[src/rtl/wb_sched.sv]
// Write-back scheduler and busy-bit scoreboard for the 32x64 register file.
//
// Purpose:
//   Round-robin arbiter that merges ALU and LSU write-back results onto the
//   register file's single write port, plus a per-register busy scoreboard
//   that decode uses to stall on RAW hazards.
//
// Ports:
//   clk, rst                        clock, async active-high reset
//   alu_valid/alu_rd/alu_data       ALU write-back request
//   alu_ready                       ALU request accepted this cycle (comb)
//   lsu_valid/lsu_rd/lsu_data       LSU write-back request
//   lsu_ready                       LSU request accepted this cycle (comb)
//   issue_valid/issue_rd            decode marks issue_rd as pending
//   chk_rs1/chk_rs2                 source registers to check
//   rs1_busy/rs2_busy               source has a pending write (comb)
//   w_reg/w_data/w_en               registered register file write port
module wb_sched #(
   parameter int NREG = 32,
   parameter int AW   = 5,
   parameter int DW   = 64
) (
   input  logic          clk,
   input  logic          rst,
   input  logic          alu_valid,
   input  logic [AW-1:0] alu_rd,
   input  logic [DW-1:0] alu_data,
   output logic          alu_ready,
   input  logic          lsu_valid,
   input  logic [AW-1:0] lsu_rd,
   input  logic [DW-1:0] lsu_data,
   output logic          lsu_ready,
   input  logic          issue_valid,
   input  logic [AW-1:0] issue_rd,
   input  logic [AW-1:0] chk_rs1,
   input  logic [AW-1:0] chk_rs2,
   output logic          rs1_busy,
   output logic          rs2_busy,
   output logic [AW-1:0] w_reg,
   output logic [DW-1:0] w_data,
   output logic          w_en
);

   localparam logic SRC_ALU = 1'b0;
   localparam logic SRC_LSU = 1'b1;

   logic            last;
   logic [NREG-1:0] busy;
   logic [NREG-1:0] busy_next;
   logic [NREG-1:0] set_mask;
   logic [NREG-1:0] clr_mask;
   logic            xfer;
   logic [AW-1:0]   win_rd;
   logic [DW-1:0]   win_data;

   // On a tie the source that did not win last time is granted.
   always_comb begin
      alu_ready = alu_valid && (!lsu_valid || last == SRC_LSU);
      lsu_ready = lsu_valid && (!alu_valid || last == SRC_ALU);
      xfer      = alu_ready || lsu_ready;
      win_rd    = alu_ready ? alu_rd   : lsu_rd;
      win_data  = alu_ready ? alu_data : lsu_data;
   end

   // Set is OR'd in after the clear so a newer producer of the same register
   // keeps it busy. x0 is never marked.
   always_comb begin
      set_mask = '0;
      clr_mask = '0;
      if (issue_valid && issue_rd != '0)
         set_mask[issue_rd] = 1'b1;
      if (w_en)
         clr_mask[w_reg] = 1'b1;
      busy_next = (busy & ~clr_mask) | set_mask;
   end

   // No bypass: the register stays busy during its own w_en cycle.
   always_comb begin
      rs1_busy = busy[chk_rs1] && chk_rs1 != '0;
      rs2_busy = busy[chk_rs2] && chk_rs2 != '0;
   end

   always_ff @(posedge clk or posedge rst) begin
      if (rst) begin
         last   <= SRC_LSU;
         busy   <= '0;
         w_en   <= 1'b0;
         w_reg  <= '0;
         w_data <= '0;
      end else begin
         busy <= busy_next;
         // x0 results are consumed but never written.
         w_en <= xfer && win_rd != '0;
         if (xfer) begin
            w_reg  <= win_rd;
            w_data <= win_data;
            last   <= lsu_ready ? SRC_LSU : SRC_ALU;
         end
      end
   end

endmodule

[config.mk]
export PLATFORM = asap7
export DESIGN_NAME = wb_sched
export DESIGN_NICKNAME = d
export VERILOG_FILES = /design/src/rtl/wb_sched.sv
export SDC_FILE = /design/constraint.sdc
export NUM_CORES = 1
export LEC_CHECK = 0
export BUFFER_PORTS_ARGS = -buffer_cell BUFx2_ASAP7_75t_R
export CORE_MARGIN = 1.5
export CORE_UTILIZATION = 50
export CORNER = TC
export DETAILED_ROUTE_END_ITERATION = 7
export PLACE_DENSITY_LB_ADDON = 0.12
export SLEW_MARGIN = 20
export SYNTH_ARGS = -nofsm -noshare
export SYNTH_HDL_FRONTEND = slang
export SYNTH_SLANG_ARGS = --single-unit
[constraint.sdc]
# times in ps, capacitances in fF
create_clock -name clk -period 520 [get_ports clk]
set_clock_uncertainty 15 [all_clocks]
set_input_delay 26 -clock clk [delete_from_list [all_inputs] [get_ports clk]]
set_output_delay 26 -clock clk [all_outputs]
set_load 2 [all_outputs]
==> flow_summary.json, run 1 <==
{
  "final_cell_mix": "BUFx2 (517), AO21x1 (174), DFFASRHQNx1 (103), TIEHIx1 (103), INVx1 (95)",
  "synth_seq_area_share": 0.410,
  "hold_viol": 0,
  "syn_area_um2": 95.1,
  "grt_first_pass_wirelength_mm": 4.31,
  "die-area_um2": 282,
  "nNetsFinal": 1482,
  "yosys-top-cells-area": "DFFASRHQNx1 (41%), AO21x1 (16%), AO32x1 (9.2%)",
  "final.setup.tns_ps": 0,
  "syn_avg_cell_area_um2": 0.128,
  "synth_top_area_frac": 0.410,
  "slew_headroom": 0.181,
  "worst_pin_slew_ps": 262,
  "drive_gt1_frac": 0.494,
  "r2r-end": "w_en$_DFF_PP0_",
  "r2r_slack_ps": 186,
  "crit_type": "reg -> out",
  "cp-start-kind": "flip-flop",
  "largest_reg_flops": 64,
  "die_y_um": 16.8,
  "synth_warnings": 1,
  "synthToLayoutAreaGrowth_pct": 44.9,
  "power_density_mw_per_mm2": 5990,
  "finalCriticalPeriod_ps": 390,
  "ir_worst_vdd_uv": 2040,
  "clockBufferDepth": 2,
  "finalCritPeriodShare": 0.751,
  "post_cts.repair.setup_buffers": 0,
  "hold_depth": 4,
  "first_pass_iters": 4,
  "start_util": 0.512,
  "viasPerCell": 6.87,
  "grt.overflow.total": 0,
  "leakagePower_nw": 95.6,
  "cts_root_buf": "BUFx4",
  "setup_viol": 0,
  "antenna_cells": 0,
  "yosysTopAreaCell": "DFFASRHQNx1",
  "htreeDepth": 3,
  "clkTransAtPathRegs_ps": 32,
  "cp-end-kind": "primary output",
  "ys_types": 27,
  "synthCells": 746,
  "r2r_cells": 6,
  "hpwl_mm": 1.87,
  "coreArea_um2": 186,
  "finalMaxSlewViolations": 0,
  "grt_util_all_layers": 0.116,
  "crit_arrival_ps": 350,
  "grt_max_degree": 105,
  "first_global_vias": 8800,
  "maxCapViolations": 0,
  "drt-initial-drc-count": 288,
  "critPathMaxFanout": 70,
  "min_from": "alu_rd[1]",
  "worstHoldPathType": "in -> reg",
  "holdWs_ps": 0.672,
  "rows": 50,
  "rsz0062_at_grt": "false",
  "final_common_cell": "BUFx2",
  "cts_sinks": 103,
  "synth.ff_latch_count": 103,
  "dieWidth_um": 16.8,
  "fillCellCount": 940,
  "drc_errors": 0,
  "status": "completed",
  "io_pins": 232,
  "cts-buffers-inserted": 9,
  "r2r_start": "last$_DFFE_PP1P_",
  "final_antenna_net_count": 0,
  "portBuffers": 231,
  "cts_tree": "done",
  "clk_latency_ps": 68,
  "holdPathEnd": "w_reg[1]$_DFFE_PP0P_",
  "wire_per_inst_um": 2.07,
  "routed_wl_mm": 2.96,
  "required_ps": 479,
  "vias": 9820,
  "gp_congestion": 0.599,
  "fmax_ghz": 2.56
}
-- logic make-up after synthesis --
logic type / after synthesis / share of synthesized area
compound gates: 310 / 0.327
buf+inv: 162 / 0.103
flops: 103 / 0.410
other cells: 1 / 0.000460
simple gates: 170 / 0.159
-- per-layer routing --
metal	track usage	vias up	wire length [um]
M5	0.0472	0	167
M6	0	0	0
M4	0.0582	162	425
M2	0.222	5073	826
M1	-	3664	-
M7	0	-	0
M3	0.242	921	1540
-- cells in the mapped netlist --
| cell type | n |
|---|---|
| AND4x1 | 2 |
| AND2x2 | 85 |
| BUFx6f | 5 |
| AO33x2 | 2 |
| NOR2x1 | 6 |
| INVx1 | 98 |
| DFFASRHQNx1 | 103 |
| OA211x2 | 11 |
| AND3x1 | 14 |
| OAI21x1 | 27 |
| AND2x4 | 2 |
| AND5x1 | 2 |
| AO21x1 | 174 |
| BUFx2 | 45 |
| OR4x1 | 4 |
| AOI21x1 | 10 |
| BUFx3 | 5 |
| AO32x1 | 75 |
| AOI22x1 | 2 |
| TIEHIx1 | 1 |
| INVx2 | 5 |
| AOI211x1 | 1 |
| BUFx4f | 2 |
| BUFx12f | 2 |
| NAND2x1 | 34 |
| OR3x1 | 21 |
| OA21x2 | 8 |
-- what timing repair did --
| action | 4_1_cts | 5_1_grt |
|---|---|---|
| hold buffers | 229 | 57 |
| resized for setup | 0 | 0 |
| hold endpoints to repair | 164 | 57 |
-- worst max-delay path: stages (launching register included) --
cell         delay (ps)
DFFASRHQNx1          73
INVx2                13
AND2x2               24
NOR2x1               11
BUFx3                60
BUFx2                57
-- report_power, final --
group          switching (mW)  internal, mW  total, mW
Combinational           0.169         0.194      0.363
Sequential             0.0455         0.280      0.326
Clock                  0.0796        0.0572      0.137
-- worst max-delay path by stage --
stage                startpoint                      to  slack (ps)
2_1_floorplan               rst        last$_DFFE_PP1P_          86
3_3_place_gp          alu_valid  w_data[63]$_DFFE_PP0P_         173
3_5_place_dp          alu_valid  w_data[38]$_DFFE_PP0P_         171
4_1_cts        last$_DFFE_PP1P_               lsu_ready         151
5_1_grt        last$_DFFE_PP1P_               lsu_ready         121
6_report       last$_DFFE_PP1P_               lsu_ready         130
-- final cells by class --
class,instances,area (um^2),share of cell area
inverter,103,4.64,0.0336
sequential,103,39.0,0.283
tap,100,2.92,0.0211
timing repair buffer,524,38.7,0.281
clock buffer,12,1.50,0.0109
clock inverter,4,0.306,0.00222
multi-input combinational,480,46.3,0.336
tie,103,4.51,0.0327
-- stage by stage --
step	worst slack (ps)	util	instance area (um^2)	std cells	power (mW)
final	130	0.742	138	1429	0.826
after global routing	121	0.742	138	1429	0.853
after CTS	151	0.716	133	1370	0.811
after detailed placement	171	0.617	115	1125	0.637
after global placement	173	0.617	115	1125	0.635
after floorplan	86.3	-	99.6	848	0.566
(Power assumes the default switching activity.)
==> run 2: changes to the inputs <==
--- a/config.mk
+++ b/config.mk
@@ -7,7 +7,7 @@
 export LEC_CHECK = 0
 export BUFFER_PORTS_ARGS = -buffer_cell BUFx2_ASAP7_75t_R
 export CORE_MARGIN = 1.5
-export CORE_UTILIZATION = 50
+export CORE_UTILIZATION = 48
 export CORNER = TC
 export DETAILED_ROUTE_END_ITERATION = 7
 export PLACE_DENSITY_LB_ADDON = 0.12
==> constraint.sdc (replaced) <==
# times in ps, capacitances in fF
create_clock -name clk -period 330 [get_ports clk]
set_clock_uncertainty 15 [all_clocks]
set_input_delay 16.5 -clock clk [delete_from_list [all_inputs] [get_ports clk]]
set_output_delay 16.5 -clock clk [all_outputs]
set_load 2 [all_outputs]
==> run 2 against run 1 <==
Non-clock buffer count rose by 92; largest cell class unchanged; power is 64% higher; core utilization increased by 0.76 points; sequential cell count unchanged; sequential power rose by 58%.
==> flow_summary.json, run 2 (synthesis gave the netlist of run 1 again) <==
{
  "hpwl_mm": 1.93,
  "finalCritPeriodShare": 0.994,
  "r2r_slack_ps": 36,
  "final.setup.tns_ps": 0,
  "vias": 10300,
  "routed_wl_mm": 3.11,
  "dp_slack_ps": 63.1,
  "grt.overflow.total": 0,
  "die_y_um": 17.1,
  "dieWidth_um": 17.1,
  "first_global_vias": 8908,
  "synthToLayoutAreaGrowth_pct": 52.3,
  "wl_m4_um": 438,
  "holdWs_ps": 1.89,
  "worst_pin_slew_ps": 117,
  "crit_arrival_ps": 297,
  "grt_max_degree": 71,
  "cp-start-kind": "flip-flop",
  "leakagePower_nw": 102,
  "gp_congestion": 0.598,
  "required_ps": 299,
  "final_common_cell": "BUFx2",
  "rsz0062_at_grt": "true",
  "regArea_um2": 39.0,
  "clkTransAtPathRegs_ps": 32,
  "drive_gt1_frac": 0.526,
  "maxCapViolations": 0,
  "cp-end-kind": "primary output",
  "antenna_cells": 0,
  "final_cell_mix": "BUFx2 (597), AO21x1 (174), DFFASRHQNx1 (103), TIEHIx1 (103), INVx1 (95)",
  "clockBufferDepth": 2,
  "drt-m2-wl_um": 907,
  "htreeDepth": 3,
  "viasPerCell": 6.76,
  "critPathMaxFanout": 3,
  "nNetsFinal": 1574,
  "drt-initial-drc-count": 337,
  "grt_first_pass_wirelength_mm": 4.36,
  "m3_length_mm": 1.59,
  "drc_errors": 0,
  "hold_viol": 0,
  "cts_root_buf": "BUFx4",
  "coreArea_um2": 193,
  "worstHoldPathType": "in -> reg",
  "final_antenna_net_count": 0,
  "timing.final.ws_setup_ps": 1.92,
  "cts-buffers-inserted": 9,
  "io_pins": 232,
  "first_pass_iters": 4,
  "rows": 51,
  "cts_sinks": 103,
  "fmax_ghz": 3.05,
  "slew_headroom": 0.635,
  "largest_reg_flops": 64,
  "wire_per_inst_um": 2.04,
  "setup_viol": 0,
  "multi_input_area_um2": 46.3,
  "finalMaxSlewViolations": 0,
  "fillCellCount": 939,
  "cts_tree": "done",
  "ir_worst_vdd_uv": 3340,
  "portBuffers": 231,
  "grt_util_all_layers": 0.116,
  "clk_latency_ps": 69,
  "status": "completed",
  "crit_type": "reg -> out",
  "power_density_mw_per_mm2": 9350,
  "die-area_um2": 292,
  "start_util": 0.492,
  "finalCriticalPeriod_ps": 328
}
## run 2: layout make-up
type	count	share of cell area
timing repair buffer	616	0.314
multi-input combinational	480	0.319
inverter	103	0.0320
sequential	103	0.269
tap	102	0.0205
clock inverter	4	0.00443
tie	103	0.0311
clock buffer	12	0.00946
## run 2: timing repair
| item | in CTS | in global routing |
|---|---|---|
| setup buffers | 2 | 2 |
| pin swaps | 3 | 10 |
| setup endpoints to repair | 2 | 3 |
| hold buffers | 232 | 136 |
| cloned | 0 | 0 |
| resized for setup | 2 | 0 |
| endpoints found under the hold margin | 145 | 69 |
## run 2: path summary, 6_finish.rpt
path | startpoint | end | depth (start not counted)
max | busy[11]$_DFF_PP0_ | rs2_busy | 6
min | lsu_rd[4] | w_reg[4]$_DFFE_PP0P_ | 5
max reg2reg | last$_DFFE_PP1P_ | w_en$_DFF_PP0_ | 7
min reg2reg | last$_DFFE_PP1P_ | last$_DFFE_PP1P_ | 1
max in group asynchronous | rst | w_reg[4]$_DFFE_PP0P_ | 6
min in group asynchronous | rst | w_data[31]$_DFFE_PP0P_ | 5
## run 2: critical path, cell delays in order, from the launching register on
cell and delay, ps:
DFFASRHQNx1 74, NAND2x1 11, OA211x2 37, OR3x1 29, AND4x1 18, OR4x1 37
BUFx3 21
## run 2: metal layers
metal  share of wire  GRT usage
M7                 0          0
M4              0.14     0.0583
M6                 0          0
M5             0.058     0.0467
M2              0.29      0.228
M3              0.51      0.237
## run 2: through the flow
stage | util | instances | cell area (um^2) | total power [mW]
after floorplan | - | 848 | 99.6 | 0.891
after global placement | 0.598 | 1135 | 116 | 1.01
after detailed placement | 0.598 | 1135 | 116 | 1.01
after CTS | 0.697 | 1385 | 135 | 1.29
after global routing | 0.749 | 1523 | 145 | 1.40
final | 0.749 | 1523 | 145 | 1.35
## run 2: power breakdown
part | internal, mW | switching [mW]
clock network | 0.0834 | 0.136
registers | 0.442 | 0.0724
logic | 0.340 | 0.281
==> run 3: changes to the inputs <==
--- a/config.mk
+++ b/config.mk
@@ -11,6 +11,7 @@
 export CORNER = TC
 export DETAILED_ROUTE_END_ITERATION = 7
 export PLACE_DENSITY_LB_ADDON = 0.12
+export SETUP_SLACK_MARGIN = 50.0
 export SLEW_MARGIN = 20
 export SYNTH_ARGS = -nofsm -noshare
 export SYNTH_HDL_FRONTEND = slang
==> run 3 against run 2 <==
Combinational power is essentially flat; power is 0.17% lower; sequential share of layout area shrank 0.34 points; die area unchanged; worst setup slack better by 0.65 ps; non-clock buffer count is 13 higher; sequential cell count unchanged; routed wire length grew 4.7%; maximum frequency increased by 0.20%.
==> flow_summary.json, run 3 (synthesis gave the netlist of run 1 again) <==
{
  "fmax_ghz": 3.05,
  "slew_headroom": 0.655,
  "drt-m2-wl_um": 929,
  "antenna_cells": 0,
  "io_pins": 232,
  "synthToLayoutAreaGrowth_pct": 54.2,
  "drive_gt1_frac": 0.531,
  "cts_root_buf": "BUFx4",
  "finalMaxSlewViolations": 0,
  "clk_latency_ps": 69,
  "crit_arrival_ps": 296,
  "grt.overflow.total": 0,
  "critical_path.startpoint": "busy[17]$_DFF_PP0_",
  "grt_util_all_layers": 0.118,
  "worstHoldPathType": "in -> async",
  "status": "completed",
  "m3_length_mm": 1.66,
  "r2r_start": "last$_DFFE_PP1P_",
  "wl_m4_um": 484,
  "stdcell_count": 1536,
  "nNetsFinal": 1587,
  "required_ps": 299,
  "first_global_vias": 8971,
  "cp-start-kind": "flip-flop",
  "cpPeakStageDelay_ps": 73,
  "ir_worst_vdd_uv": 3320,
  "setup.worst_path.end": "rs1_busy",
  "final_cell_mix": "BUFx2 (598), AO21x1 (174), DFFASRHQNx1 (103), TIEHIx1 (103), INVx1 (95)",
  "worst_path_max_delay_cell": "DFFASRHQNx1",
  "grt_max_degree": 50,
  "leakagePower_nw": 105,
  "first_pass_iters": 4,
  "viasPerCell": 6.85,
  "gp_congestion": 0.598,
  "r2r-end": "w_data[59]$_DFFE_PP0P_",
  "start_util": 0.492,
  "die_y_um": 17.1,
  "dp_cells": 1135,
  "hpwl_mm": 1.93,
  "finalCritPeriodShare": 0.992,
  "final_antenna_net_count": 0,
  "cts-buffers-inserted": 9,
  "r2r_cells": 6,
  "power_density_mw_per_mm2": 9220,
  "die-area_um2": 292,
  "drc_errors": 0,
  "finalCriticalPeriod_ps": 327,
  "dieWidth_um": 17.1,
  "setup_viol": 0,
  "cts_tree": "done",
  "routed_wl_mm": 3.26,
  "crit_chain": "NAND2x1 > OA21x2 > AO32x1 > OA211x2 > OR4x1 > BUFx3",
  "clockBufferDepth": 2,
  "largest_reg_flops": 64,
  "total_power_mw": 1.35,
  "portBuffers": 231,
  "rsz0062_at_grt": "true",
  "hold_viol": 0,
  "crit_buf_inv": 1,
  "cp-end-kind": "primary output",
  "drt-initial-drc-count": 322,
  "worst_pin_slew_ps": 110,
  "htreeDepth": 3,
  "coreArea_um2": 193,
  "final_common_cell": "BUFx2",
  "wire_per_inst_um": 2.12,
  "grt_first_pass_wirelength_mm": 4.41,
  "crit_family": "compound AO/OA/AOI/OAI gates",
  "r2r_slack_ps": 59,
  "cp_num_cells": 6,
  "maxCapViolations": 0,
  "clkTransAtPathRegs_ps": 32,
  "crit_type": "reg -> out",
  "cts_sinks": 103,
  "critPathMaxFanout": 3,
  "vias": 10500,
  "rows": 51
}
==> run 3: power by group <==
group          internal [mW]  switching (mW)  total [mW]
clock network         0.0834           0.134       0.217
registers              0.442          0.0726       0.514
logic                  0.338           0.283       0.621
total                  0.863           0.490        1.35
==> run 3: cell type report <==
class / instances / area (um^2)
timing repair buffer: 629 / 47.2
tie: 103 / 4.51
clock inverter: 4 / 0.642
fill: 887 / 46.6
tap: 102 / 2.97
multi-input combinational: 480 / 46.4
inverter: 103 / 4.64
clock buffer: 12 / 1.37
sequential: 103 / 39.0
==> run 3: routing by layer <==
| metal | part of all wire | vias to the layer above | GRT usage |
|---|---|---|---|
| M1 | - | 3874 | - |
| M2 | 0.29 | 5465 | 0.234 |
| M3 | 0.51 | 997 | 0.241 |
| M4 | 0.15 | 180 | 0.0572 |
| M5 | 0.056 | 2 | 0.0466 |
| M6 | 0 | 0 | 0 |
| M7 | 0 | - | 0 |
==> run 3: repair_timing <==
| item | CTS | global route |
|---|---|---|
| pin swaps | 15 | 4 |
| hold buffers | 233 | 137 |
| gates resized for setup | 11 | 6 |
| hold endpoints to repair | 145 | 70 |
| endpoints found under the setup margin | 4 | 46 |
| gates cloned | 2 | 1 |
| setup buffers | 6 | 6 |
==> run 3: tightest hold or removal path, stage by stage <==
cell and delay [ps]:
BUFx2 15, BUFx2 17, BUFx2 17, BUFx2 19, INVx3 30
==> run 3: metrics by stage <==
step | hold slack (ps) | setup TNS, ps | utilization | worst slack, ps | area [um^2]
after floorplan | 9.40 | 0 | - | 96.7 | 99.6
after global placement | 26.0 | 0 | 0.598 | 64.9 | 116
after detailed placement | 26.3 | 0 | 0.598 | 63.1 | 116
after CTS | -15.0 | 0 | 0.702 | 2.02 | 136
after global routing | -0.794 | -16.3 | 0.759 | -8.83 | 147
final | 0.153 | 0 | 0.759 | 2.56 | 147
==> run 3: worst min-delay path by stage <==
stage	slack, ps	end	cells after the start	startpoint
after global routing	-0.8	w_data[30]$_DFFE_PP0P_	5	lsu_data[30]
final	0.2	w_data[60]$_DFFE_PP0P_	5	rst
after global placement	26	w_data[61]$_DFFE_PP0P_	2	lsu_data[61]
after CTS	-15	w_data[11]$_DFFE_PP0P_	4	alu_data[11]
after detailed placement	26	w_data[61]$_DFFE_PP0P_	2	lsu_data[61]
after floorplan	9	w_data[0]$_DFFE_PP0P_	1	lsu_data[0]
